### config.mk
export PLATFORM = asap7
export DESIGN_NAME = bus_decoder_n
export DESIGN_NICKNAME = d
export VERILOG_FILES = /design/src/rtl/bus_decoder_n.sv
export SDC_FILE = /design/constraint.sdc
export NUM_CORES = 1
export LEC_CHECK = 0
export BUFFER_PORTS_ARGS = -buffer_cell BUFx3_ASAP7_75t_R
export CORE_MARGIN = 0.75
export CORE_UTILIZATION = 31
export CORNER = BC
export DETAILED_ROUTE_END_ITERATION = 10
export HOLD_SLACK_MARGIN = 5.0
export PLACE_DENSITY = 0.56
export SETUP_SLACK_MARGIN = 50.0
export SLEW_MARGIN = 5
export SYNTH_ARGS = -nofsm -noshare
export SYNTH_HDL_FRONTEND = slang
export SYNTH_SLANG_ARGS = --single-unit
### constraint.sdc
# times in ps, capacitances in fF
create_clock -name clk -period 270 [get_ports clk]
set_input_delay 67.5 -clock clk [delete_from_list [all_inputs] [get_ports clk]]
set_output_delay 67.5 -clock clk [all_outputs]
set_load 0.5 [all_outputs]
### src/rtl/bus_decoder_n.sv
// N-slave address decoder/router: one master, NUM_SLAVES memory-mapped slaves,
// one outstanding transaction, error responses for decode misses and timeouts.
//
// state | meaning
// IDLE  | ready for a master request, decode on accept
// REQ   | request presented to slave sel, waiting for s_req_ready
// WAIT  | request accepted by slave, waiting for s_rsp_valid
// RESP  | one-cycle response to the master
module bus_decoder_n #(
   parameter int NUM_SLAVES = 2,
   parameter int ADDR_W     = 30,
   parameter int DATA_W     = 32,
   parameter logic [NUM_SLAVES*ADDR_W-1:0] BASES     = '0,
   parameter logic [NUM_SLAVES*6-1:0]      LOG_SIZES = '0,
   parameter int TIMEOUT    = 255
) (
   input  logic                     clk,
   input  logic                     rst,
   input  logic                     m_req_valid,
   output logic                     m_req_ready,
   input  logic [ADDR_W-1:0]        m_addr,
   input  logic                     m_we,
   input  logic [DATA_W-1:0]        m_wdata,
   input  logic [DATA_W/8-1:0]      m_wstrb,
   output logic                     m_rsp_valid,
   output logic [DATA_W-1:0]        m_rsp_rdata,
   output logic                     m_rsp_err,
   output logic [NUM_SLAVES-1:0]    s_req_valid,
   input  logic [NUM_SLAVES-1:0]    s_req_ready,
   output logic [ADDR_W-1:0]        s_addr,
   output logic                     s_we,
   output logic [DATA_W-1:0]        s_wdata,
   output logic [DATA_W/8-1:0]      s_wstrb,
   input  logic [NUM_SLAVES-1:0]    s_rsp_valid,
   input  logic [NUM_SLAVES*DATA_W-1:0] s_rsp_rdata,
   input  logic [NUM_SLAVES-1:0]    s_rsp_err,
   output logic                     err_pulse,
   output logic                     err_timeout,
   output logic [ADDR_W-1:0]        err_addr
);

   localparam int SEL_W   = (NUM_SLAVES > 1) ? $clog2(NUM_SLAVES) : 1;
   localparam int CNT_W   = (TIMEOUT > 1) ? $clog2(TIMEOUT + 1) : 1;
   localparam int TO_LAST = (TIMEOUT == 0) ? 0 : TIMEOUT - 1;

   typedef enum logic [1:0] {IDLE, REQ, WAIT, RESP} state_t;

   state_t             state, state_nxt;
   logic [SEL_W-1:0]   sel, sel_q;
   logic               hit;
   logic [CNT_W-1:0]   cnt;
   logic               err_q, to_q;
   logic [DATA_W-1:0]  rdata_q;
   logic               capture, timeout_hit, resp_now, tmo_reached;
   logic [5:0]         lg;

   // Descending scan so the lowest hitting index is the one that sticks.
   always_comb begin
      hit = 1'b0;
      sel = '0;
      lg  = '0;
      for (int i = NUM_SLAVES - 1; i >= 0; i--) begin
         lg = LOG_SIZES[i*6 +: 6];
         if ((int'(lg) >= ADDR_W) ||
             ((m_addr >> lg) == (BASES[i*ADDR_W +: ADDR_W] >> lg))) begin
            hit = 1'b1;
            sel = SEL_W'(i);
         end
      end
   end

   always_comb begin
      state_nxt   = state;
      capture     = 1'b0;
      timeout_hit = 1'b0;
      resp_now    = s_rsp_valid[sel_q];
      tmo_reached = (TIMEOUT != 0) && (cnt == CNT_W'(TO_LAST));
      case (state)
         IDLE: if (m_req_valid) state_nxt = hit ? REQ : RESP;
         REQ: begin
            if (s_req_ready[sel_q] && resp_now) begin
               capture   = 1'b1;
               state_nxt = RESP;
            end else if (tmo_reached) begin
               timeout_hit = 1'b1;
               state_nxt   = RESP;
            end else if (s_req_ready[sel_q]) begin
               state_nxt = WAIT;
            end
         end
         WAIT: begin
            if (resp_now) begin
               capture   = 1'b1;
               state_nxt = RESP;
            end else if (tmo_reached) begin
               timeout_hit = 1'b1;
               state_nxt   = RESP;
            end
         end
         RESP: state_nxt = IDLE;
         default: state_nxt = IDLE;
      endcase
   end

   always_ff @(posedge clk) begin
      if (rst) begin
         state    <= IDLE;
         sel_q    <= '0;
         cnt      <= '0;
         err_q    <= 1'b0;
         to_q     <= 1'b0;
         rdata_q  <= '0;
         err_addr <= '0;
         s_addr   <= '0;
         s_we     <= 1'b0;
         s_wdata  <= '0;
         s_wstrb  <= '0;
      end else begin
         state <= state_nxt;
         if (state == IDLE && m_req_valid) begin
            s_addr  <= m_addr;
            s_we    <= m_we;
            s_wdata <= m_wdata;
            s_wstrb <= m_wstrb;
            sel_q   <= sel;
            cnt     <= '0;
            if (!hit) begin
               err_q    <= 1'b1;
               to_q     <= 1'b0;
               rdata_q  <= '0;
               err_addr <= m_addr;
            end
         end
         if (state == REQ || state == WAIT) begin
            cnt <= cnt + 1'b1;
            if (capture) begin
               err_q   <= s_rsp_err[sel_q];
               to_q    <= 1'b0;
               rdata_q <= s_rsp_err[sel_q] ? '0 : s_rsp_rdata[int'(sel_q)*DATA_W +: DATA_W];
               if (s_rsp_err[sel_q]) err_addr <= s_addr;
            end else if (timeout_hit) begin
               err_q    <= 1'b1;
               to_q     <= 1'b1;
               rdata_q  <= '0;
               err_addr <= s_addr;
            end
         end
      end
   end

   always_comb begin
      s_req_valid = '0;
      if (state == REQ) s_req_valid[sel_q] = 1'b1;
   end

   assign m_req_ready = (state == IDLE) && !rst;
   assign m_rsp_valid = (state == RESP);
   assign m_rsp_err   = m_rsp_valid & err_q;
   assign m_rsp_rdata = rdata_q;
   assign err_pulse   = m_rsp_valid & err_q;
   assign err_timeout = m_rsp_valid & err_q & to_q;

endmodule

---- Word-level counts from Yosys, hierarchy flattened ----
Index checks and enable logic that the tools add are counted.
cells by class
  reduce and logical (&&, ||, !) cells .... 9
  multiplexer cells ....................... 41
  eq/ne operators ......................... 7
  add/sub/neg operators ................... 1
  bitwise operators ....................... 2
operators by type and width
  operator                                             number
  2-to-1 mux 32 bit                                    6
  2-to-1 mux 30 bit                                    6
  logical NOT 30 bit                                   1
  2-to-1 mux 1 bit                                     17
  2-to-1 mux 8 bit                                     2
  2-to-1 mux 2 bit                                     7
  adder 8 x 1 -> 8 bit, second input constant          1
  equality test 8 bit, second input constant           1
  one-hot mux 2 bit (4 select lines)                   1
  equality test 2 bit, second input constant           2
  inequality test 4 bit, second input constant         1
  one-hot mux 1 bit (2 select lines)                   2
  logical AND 1 bit                                    3
  inequality test 3 bit, second input constant         1
  AND reduction 3 bit                                  1
  AND 1 bit                                            2
  equality test 2 x 1 -> 1 bit, second input constant  1
  logical NOT 2 bit                                    1
  inequality test 2 bit, second input constant         1
  nonzero test 2 bit                                   1
  logical NOT 1 bit                                    1
  logical OR 1 bit                                     1
word-level totals
  input bits .............................. 140
  output and inout port bits .............. 136
  word-level logic and storage cells ...... 70
  bits in registers ....................... 141

---- Logic depth before layout (Yosys ltp) ----
Gate-level depths: netlist of the first run.
  depth after elaboration ................. 7
  mapped depth ............................ 9

---- Least setup slack after synthesis of the first run ----
Ideal clock, no wire load.
  kind .................................... in2reg
  from .................................... input port m_addr[28]
  to ...................................... register rdata_q[20] (netlist: m_rsp_rdata[20])
  library setup time ...................... 14.9 ps
  required time ........................... 255.1 ps
  arrival time ............................ 217.2 ps
  path slack .............................. 37.9 ps
  cell stages on the path ................. 7
  buffers on the path ..................... 1
  cells stage by stage .................... OR4x1 -> OR5x1 -> OA31x2 -> NOR2x2 -> BUFx6f -> AO32x1 -> AND2x4
on the way
  word-level cells in the longest chain between the ends .. 7
ends and longest elaborated chain
  element               line  source
  from (decl)           21    input logic [ADDR_W-1:0] m_addr,
  logical NOT 30 bit *  65    ((m_addr >> lg) == (BASES[i*ADDR_W +: ADDR_W] >> lg))) begin
  2-to-1 mux 1 bit *    64    if ((int'(lg) >= ADDR_W) ||
  2-to-1 mux 32 bit *   127   if (!hit) begin
  2-to-1 mux 32 bit *   120   if (state == IDLE && m_req_valid) begin
  2-to-1 mux 32 bit     141   end else if (timeout_hit) begin
  2-to-1 mux 32 bit     136   if (capture) begin
  2-to-1 mux 32 bit *   134   if (state == REQ || state == WAIT) begin
  to (signal assigned)  139   rdata_q <= s_rsp_err[sel_q] ? '0 : s_rsp_rdata[int'(sel_q)*DATA_W +: DATA_W];
  to (decl)             53    logic [DATA_W-1:0] rdata_q;
Every way passes the cells marked *; elsewhere a longest branch is shown, timed or not.
A chain may end at the register's enable or synchronous reset.

---- Worst setup path after layout of the first run ----
  from .................................... register state[0]
  to ...................................... output port err_timeout
on the way
  word-level cells in the longest chain between the ends .. 3
ends and longest elaborated chain
  element                 line  source
  from (decl)             48    state_t state, state_nxt;
  from (signal assigned)  119   state <= state_nxt;
  equality test 2 bit     157   assign m_rsp_valid = (state == RESP);
  AND 1 bit (2 in a row)  161   assign err_timeout = m_rsp_valid & err_q & to_q;
  to (decl)               38    output logic err_timeout,
Every way passes these cells.

==> flow_metrics.tcl, run 1 <==
set metrics [dict create \
    ios 276 \
    hold_path_class "in -> reg" \
    syn-cell-area_sq_um 93.15 \
    p_leak_nw 85.98 \
    holdBufCountCts 0 \
    h-tree-depth 4 \
    numCtsBuffers 17 \
    area_delta_synth_final_pct 35.14 \
    start_kind "flip-flop" \
    synth_top_area_share_pct 44.14 \
    antenna_cells 0 \
    wirelength_m2_mm 1.023 \
    via_count 7254 \
    crit_chain "BUFx6f -> OR3x1 -> OR2x2 -> INVx1 -> BUFx3" \
    viasPerCell 6.541 \
    path_class "reg -> out" \
    wl_m4_um 215 \
    clock-root-buffer "BUFx4" \
    tns_ps 0 \
    synth_nets 868 \
    gr-total-overflow 0 \
    cpMaxStageDelayCell "DFFHQNx1" \
    syn_avg_cell_area_sq_um 0.1280 \
    syn_inst 728 \
    route.detailed.drc 0 \
    worst_ep_arrival_time_ps 176 \
    min-delay-start "s_rsp_rdata[1]" \
    status "finished clean" \
    synth_area_leader_cell "DFFHQNx1" \
    grtUsageTotal_pct 7.808 \
    cap_violations 0 \
    grt_max_degree 98 \
    internal_power_mw 1.853 \
    cts.reportedPaths.clkPinSlew_ps 13 \
    yosys-top-cells-area "DFFHQNx1 44%, OA21x2 7.1%, INVx1 6.7%" \
    worstMarginPinSlew_ps 90.50 \
    setup_viol 0 \
    yosysUniqueCellTypes 33 \
    fin_nets 1111 \
    crit_path_max_fanout 3 \
    synthAdderAreaFrac_pct 0 \
    clock_latency_ps 64 \
    synth_comb_area_leader "compound AO/OA/AOI/OAI gates" \
    power.share.combinational_pct 20.3 \
    power.share.switching_pct 24.92 \
    worstReg2RegStart "state[0]" \
    min_period_ps 243.0 \
    switchingPower_mw 0.6152 \
    rows 63 \
    yosysSeqAreaShare_pct 44.14 \
    clockBufferDepth 2 \
    die-area_sq_um 354.7 \
    synth_xor_area_share_pct 0.1722 \
    slew_viol_final 0 \
    required_ps 203 \
    critical_path.startpoint "state[0]" \
    end_kind "output pin" \
    layout.cells.non_filler 1109 \
    fin_util_pct 42.83 \
    synth-seq-cells 141 \
    cts_sinks 141 \
    gp_congestion 0.5451 \
    hold_violations 0 \
    fin_skew_ps 4.077 \
    wl_per_cell_um 2.117 \
    fmax_mhz 4115 \
    grt_pass1_wl_mm 3.549 \
    dp_cells 1056 \
    drtIter0Drc 92 \
    critPathMaxStageDelay_ps 42 \
    ys_warn_count 1 \
    wl_m3_mm 1.023 \
    ant_nets 0 \
    timing.final.crit_share_pct 90.01 \
    seqPwrFrac_pct 36.9 \
    first_global_vias 6728 \
    synth_compound_area_share_pct 23.26 \
    cts_tree "done" \
    core_region_area_sq_um 293.9 \
    io_buffer_count 239 \
    drive_gt1_share_pct 47.81 \
    dr.pass1.iters 3 \
    fp.dieW_um 18.83 \
    ir_worst_vdd_mv 5.003 \
    rsz0062_at_grt "yes" \
    die_h_um 18.83 \
    power-per-cell-area_nw_per_um2 19610 \
    p_clk_share_pct 42.7 \
    start_util_pct 31.69 \
    drt-total-wl_mm 2.348 \
    timing.slew.headroom_pct 71.72 \
    synth-simple-area-share_pct 20.68 \
    detailed_place_hpwl_mm 1.599 \
]
## critical path: cells and delay by family, from the launching register on
kind / cells / cell delay, ps
and+or+nand+nor: 2 / 38
DFF: 1 / 42
buffers and inverters: 3 / 34
## logic make-up (layout without fill, tap and decap cells)
group,count (synthesis),count (layout)
AO/OA/AOI/OAI,188,188
XOR/XNOR,1,1
buffers and inverters,197,449
flip-flops,141,141
other,1,1
AND/OR/NAND/NOR,200,203
## path summary, 6_finish.rpt
| check | endpoint | slack, ps | cells after the start |
|---|---|---|---|
| worst max register to register | m_rsp_rdata[11] | 51 | 9 |
| worst min register to register | err_addr[14] | 35 | 1 |
| worst min-delay path | m_rsp_rdata[1] | 20 | 3 |
| worst max-delay path | err_timeout | 27 | 5 |
## metrics by stage
step	area [sq um]	hold slack [ps]	worst slack, ps	power, mW
floorplan	93.15	35.13	43.93	1.246
global placement	115.3	37.26	10.89	1.402
detailed placement	115.3	36.99	10.30	1.402
CTS	123.5	17.65	25.32	2.460
global route	125.9	16.62	18.67	2.534
finish	125.9	19.65	26.97	2.469
## placed cells by master, fill, tap and decap left out, types with 2 or more instances in the layout
cell	netlist	routed
OR5x1	2	2
OA211x2	44	44
BUFx3	7	258
AO32x1	26	26
BUFx4f	1	3
BUFx6f	5	12
BUFx24	0	6
AO21x1	5	5
BUFx10	0	17
OAI21x1	3	3
BUFx12	0	3
DFFHQNx1	141	140
NAND2x1	42	39
OR4x1	10	10
NOR2x1	38	36
OR2x2	7	6
AND2x2	9	8
AND3x1	4	3
INVx2	1	2
INVx6	0	3
OA21x2	65	65
AND2x4	20	21
OR3x1	64	63
NAND2x2	1	4
AOI211x1	2	2
AOI21x1	21	21
INVx1	142	140
OAI22x1	20	20
NOR2x2	1	6
## Yosys cell counts, drive strengths merged
library cell	instances
TIELO	1
OR5	2
DFFHQN	141
AOI21	21
OA21	65
OR2	7
XNOR2	1
NAND2	43
AO221	1
OR3	64
NOR2	39
AND2	29
AOI211	2
BUF	54
AO21	5
INV	143
OAI21	3
OR4	10
OA211	44
NOR3	1
AND5	1
AND3	4
OA31	1
AO32	26
OAI22	20
## registers in the layout (all words and copies together) (netlist names)
register and flops:
cnt 8, err_addr 30, err_q 1, m_rsp_rdata 32, s_addr 30, s_wdata 32
s_we 1, s_wstrb 4, state 2, to_q 1
## what timing repair did
action	in CTS	in global routing
setup endpoints to repair	33	67
gates cloned	1	5
pin swaps	3	7
setup buffers	7	9
resized for setup	7	23
## routing by layer
metal / global-route usage [%] / share of wire [%] / vias to the layer above
M1: - / - / 2891
M2: 18.86 / 44 / 3812
M3: 13.66 / 44 / 425
M4: 3.431 / 9.2 / 126
M5: 2.570 / 3.6 / 0
M6: 0 / 0 / 0
M7: 0 / 0 / -
## cell type report
type                       count  area [sq um]
clock buffer                  27         6.488
clock inverter                 4        0.6707
fill                        1496         168.0
inverter                     143         6.313
multi-input combinational    392         42.09
sequential                   141         41.13
tap                          126         3.674
tie                            1       0.04374
timing repair buffer         275         25.47
## power by group through the flow
stage | clock (mW) | combinational [mW] | sequential, mW
finish | 1.06 | 0.502 | 0.911
global placement | 0 | 0.464 | 0.937
CTS | 1.07 | 0.481 | 0.912
detailed placement | 0 | 0.465 | 0.937
floorplan | 0 | 0.316 | 0.930
global route | 1.09 | 0.528 | 0.914
(Power assumes the default switching activity.)
==> run 2: changes to the inputs <==
==> constraint.sdc (replaced) <==
# times in ps, capacitances in fF
create_clock -name clk -period 235 [get_ports clk]
set_input_delay 58.75 -clock clk [delete_from_list [all_inputs] [get_ports clk]]
set_output_delay 58.75 -clock clk [all_outputs]
set_load 0.5 [all_outputs]
==> run 2 against run 1 <==
Critical path depth did not move. Die area did not move. Register-to-register slack got worse by 34 ps. Sequential cell count did not move. Clock power barely moved. Clock skew fell by 0.22 ps. Largest power group unchanged. Highest routed layer unchanged.
==> flow_metrics.tcl, run 2 (same netlist as run 1, synthesis figures left out) <==
set metrics [dict create \
    drt-total-wl_mm 2.462 \
    viasPerCell 6.449 \
    required_ps 176 \
    h-tree-depth 4 \
    wirelength_m2_mm 1.084 \
    clockBufferDepth 2 \
    fmax_mhz 4272 \
    fill_cells 1523 \
    via_count 7629 \
    worstMarginPinSlew_ps 72.44 \
    start_kind "flip-flop" \
    grt_pass1_wl_mm 3.672 \
    use_m3_pct 13.80 \
    final_common_cell "BUFx3" \
    hold_violations 0 \
    cts_tree "done" \
    final_cell_mix "315 x BUFx3, 139 x INVx1, 138 x DFFHQNx1, 65 x OA21x2, 63 x OR3x1" \
    fin_util_pct 45.36 \
    whs_ps 9.065 \
    cts.reportedPaths.clkPinSlew_ps 15 \
    numCtsBuffers 17 \
    clock-root-buffer "BUFx4" \
    ios 276 \
    path_class "reg -> out" \
    cap_violations 0 \
    die_h_um 18.83 \
    route.detailed.drc 0 \
    fin_skew_ps 3.859 \
    drive_gt1_share_pct 51.75 \
    path_depth 5 \
    power-per-cell-area_nw_per_um2 20630 \
    wl_m3_mm 1.048 \
    setup_viol 0 \
    wl_m4_um 252 \
    ant_nets 0 \
    io_buffer_count 239 \
    status "finished clean" \
    rr_worst_depth 8 \
    crit_buf_inv 3 \
    clock_latency_ps 62 \
    start_util_pct 31.69 \
    die-area_sq_um 354.7 \
    slew_viol_final 0 \
    rows 63 \
    area_delta_synth_final_pct 43.12 \
    gp_congestion 0.5464 \
    wl_per_cell_um 2.081 \
    crit_chain "BUFx6f -> OR3x1 -> OR2x2 -> INVx2 -> BUFx3" \
    ir_worst_vdd_mv 6.712 \
    gr-total-overflow 0 \
    critPathMaxStageDelay_ps 41 \
    grtUsageTotal_pct 8.106 \
    cts_sinks 141 \
    min_path_cells 3 \
    rsz0062_at_grt "yes" \
    end_kind "output pin" \
    dr.pass1.iters 4 \
    worst_ep_arrival_time_ps 175 \
    holdBufCountCts 0 \
    fp.dieW_um 18.83 \
    fin_nets 1184 \
    first_global_vias 7036 \
    drtIter0Drc 124 \
    min_period_ps 234.1 \
    critPathTopFamily "flip-flops" \
    timing.final.crit_share_pct 99.61 \
    cpMaxStageDelayCell "DFFHQNx1" \
    hold_path_class "in -> reg" \
    m4_usage_pct 4.074 \
    p_leak_nw 94.35 \
    grt_max_degree 39 \
    crit_path_max_fanout 3 \
    grt_use_m2_pct 19.92 \
    detailed_place_hpwl_mm 1.679 \
    grt-busiest-layer "M2" \
    antenna_cells 0 \
    timing.slew.headroom_pct 77.36 \
    core_region_area_sq_um 293.9 \
]
-- run 2: worst paths after layout --
kind                                        to           start  slack [ps]
worst max-delay path               err_timeout        state[0]         0.9
worst min-delay path            m_rsp_rdata[1]  s_rsp_rdata[1]           9
worst max register to register    err_addr[19]        state[0]          17
worst min register to register           err_q           err_q          42
-- run 2: where the power goes --
group,total [mW],switching [mW],internal [mW],leakage [nW]
Combinational,0.666,0.283,0.383,65.7
Sequential,1.04,0.0304,1.01,23.1
Clock,1.05,0.449,0.597,5.54
-- run 2: timing repair --
item	in CTS	in global routing
setup buffers	34	21
endpoints found under the setup margin	125	213
resized for setup	34	37
pin swaps	5	21
cloned	5	7
-- run 2: worst min-delay path: stages --
cell and delay, ps:
BUFx3 10, NAND2x1 9, AOI21x1 7
-- run 2: final cells by class --
cell class	count	area (sq um)	share of cell area (%)
well taps	126	3.674	2.756
repair buffers	351	33.80	25.35
flip-flops and latches	141	41.16	30.87
clock buffers	21	4.593	3.445
inverters	143	6.313	4.735
tie cells	1	0.04374	0.03281
multi-input cells	389	41.80	31.35
clock inverters	11	1.939	1.455
-- run 2: stage by stage --
stage	power [mW]	instances	instance area, sq um	worst slack [ps]	TNS, ps
final	2.751	1183	133.3	0.9173	0
after global routing	2.823	1183	133.3	-4.935	-5.059
after CTS	2.715	1155	129.1	-1.493	-1.493
after detailed placement	1.632	1084	117.7	-4.268	-59.02
after global placement	1.632	1084	117.7	-4.121	-63.99
after floorplan	1.432	728	93.18	17.68	0
-- run 2: layer usage --
metal	vias up	part of all wire, %
M6	0	0
M2	4025	44
M3	473	43
M1	3035	-
M5	0	3.1
M4	96	10
M7	-	0
==> run 3: changes to the inputs <==
--- a/config.mk
+++ b/config.mk
@@ -6,12 +6,14 @@
 export NUM_CORES = 1
 export LEC_CHECK = 0
 export BUFFER_PORTS_ARGS = -buffer_cell BUFx3_ASAP7_75t_R
+export CORE_ASPECT_RATIO = 1.75
 export CORE_MARGIN = 0.75
 export CORE_UTILIZATION = 31
 export CORNER = BC
 export DETAILED_ROUTE_END_ITERATION = 10
 export HOLD_SLACK_MARGIN = 5.0
 export PLACE_DENSITY = 0.56
+export RECOVER_POWER = 100
 export SETUP_SLACK_MARGIN = 50.0
 export SLEW_MARGIN = 5
 export SYNTH_ARGS = -nofsm -noshare
==> constraint.sdc (replaced) <==
# times in ps, capacitances in fF
create_clock -name clk -period 235 [get_ports clk]
set_input_delay 11.75 -clock clk [delete_from_list [all_inputs] [get_ports clk]]
set_output_delay 11.75 -clock clk [all_outputs]
set_load 0.5 [all_outputs]
==> run 3 against run 2 <==
Global-route usage grew 1.2 points. Wire length grew 17%. Cell count grew 24%. Register-to-register slack gained 3 ps. Hold slack lost 1.7 ps. Utilization grew 5.0 points. Cell area grew 12%. Clock skew grew 1.6 ps.
==> flow_metrics.tcl, run 3 (same netlist as run 1, synthesis figures left out) <==
set metrics [dict create \
    timing.slew.headroom_pct 64.79 \
    via_count 8820 \
    path_class "reg -> reg" \
    drtIter0Drc 159 \
    start_util_pct 31.43 \
    ir_worst_vdd_mv 8.141 \
    die_h_um 24.43 \
    end_kind "flip-flop" \
    core_region_area_sq_um 296.4 \
    status "finished clean" \
    fmax_mhz 4655 \
    timing.final.crit_share_pct 91.41 \
    rsz0062_at_grt "yes" \
    numCtsBuffers 17 \
    final_cell_mix "440 x BUFx2, 140 x INVx1, 139 x DFFHQNx1, 133 x BUFx3, 65 x OA21x2" \
    grt_pass1_wl_mm 4.154 \
    detailed_place_hpwl_mm 1.664 \
    min_period_ps 214.8 \
    drt-total-wl_mm 2.873 \
    gr-total-overflow 0 \
    ant_nets 0 \
    clock_latency_ps 61 \
    route.detailed.drc 0 \
    setup_viol 0 \
    drive_gt1_share_pct 61.34 \
    wl_per_cell_um 1.956 \
    whs_ps 7.349 \
    power-per-cell-area_nw_per_um2 20080 \
    fin_skew_ps 5.437 \
    slew_viol_final 0 \
    cts_sinks 141 \
    dr.pass1.iters 4 \
    clock-root-buffer "BUFx8" \
    antenna_cells 0 \
    h-tree-depth 4 \
    cts.reportedPaths.clkPinSlew_ps 10 \
    fin_nets 1430 \
    gp_congestion 0.5609 \
    grtUsageTotal_pct 9.313 \
    tns_ps 0 \
    cap_violations 0 \
    crit_path_max_fanout 8 \
    die-area_sq_um 356.8 \
    area_delta_synth_final_pct 60.23 \
    grt_max_degree 62 \
    viasPerCell 6.004 \
    first_global_vias 8412 \
    p_leak_nw 98.96 \
    cts_tree "done" \
    fill_cells 1550 \
    hold_violations 0 \
    clockBufferDepth 2 \
    ios 276 \
    fp.dieW_um 14.60 \
    worstMarginPinSlew_ps 112.7 \
    io_buffer_count 239 \
    required_ps 287 \
    rows 84 \
    worst_ep_arrival_time_ps 267 \
    start_kind "flip-flop" \
    hold_path_class "in -> reg" \
    final_common_cell "BUFx2" \
]
-- run 3: cell types whose count changed in the layout (fill, tap and decap cells not counted), moves of 7 or more --
| cell | delta |
|---|---|
| BUFx2 | +440 |
| NAND2x2 | +13 |
| BUFx10 | -16 |
| BUFx3 | -182 |
| BUFx16f | +16 |
| NAND2x1 | -13 |
| BUFx6f | -7 |
-- run 3: through the flow --
step	worst slack, ps	area, sq um	cells	total power, mW	util (%)
4_1_cts	37.23	145.0	1390	2.992	48.93
2_1_floorplan	38.40	93.85	728	1.440	-
3_3_place_gp	20.83	116.8	1100	1.618	39.41
3_5_place_dp	20.54	116.8	1100	1.618	39.41
6_report	20.19	149.3	1469	2.997	50.36
5_1_grt	16.81	149.3	1469	3.081	50.36
-- run 3: worst max-delay path: stages, from the launching register on --
cell	delay (ps)
DFFHQNx1	49
BUFx2	22
AND3x1	20
OA21x2	29
BUFx2	28
NOR2x2	18
AO32x1	24
AND2x4	14
-- run 3: report_power, final --
part / leakage (nW) / internal (mW) / switching, mW
registers: 23.1 / 1.01 / 0.0362
logic: 69.0 / 0.398 / 0.311
clock network: 6.90 / 0.821 / 0.417
-- run 3: worst paths after layout --
path                                 start        endpoint  slack [ps]  cells after the start
worst max-delay path              state[1]  m_rsp_rdata[9]          20                      7
worst max register to register    state[1]  m_rsp_rdata[9]          20                      7
worst min register to register  s_addr[21]    err_addr[21]          37                      1
worst min-delay path            m_wdata[0]      s_wdata[0]           7                      5
-- run 3: final cells by class --
class	instances	area (sq um)	share of cell area (%)
inverters	143	6.313	4.230
tie cells	1	0.04374	0.02931
clock inverters	3	0.2479	0.1661
repair buffers	591	46.92	31.44
multi-input cells	395	42.84	28.70
flip-flops and latches	141	41.14	27.57
well taps	168	4.899	3.282
clock buffers	27	6.853	4.591
-- run 3: routing by layer --
metal  wire length [um]  up-vias  track usage [%]
M6                    0        0                0
M4                  242      131            2.975
M3                 1505      499            20.23
M5                  123        0            3.503
M2                 1001     4659            18.39
M7                    0        -                0
M1                    -     3531                -
-- run 3: timing repair --
item / 4_1_cts / 5_1_grt
resized for setup: 31 / 42
endpoints found under the hold margin: 133 / 41
hold buffers: 233 / 45
cloned: 6 / 12
setup endpoints to repair: 87 / 108
setup buffers: 21 / 22
pin swaps: 16 / 46
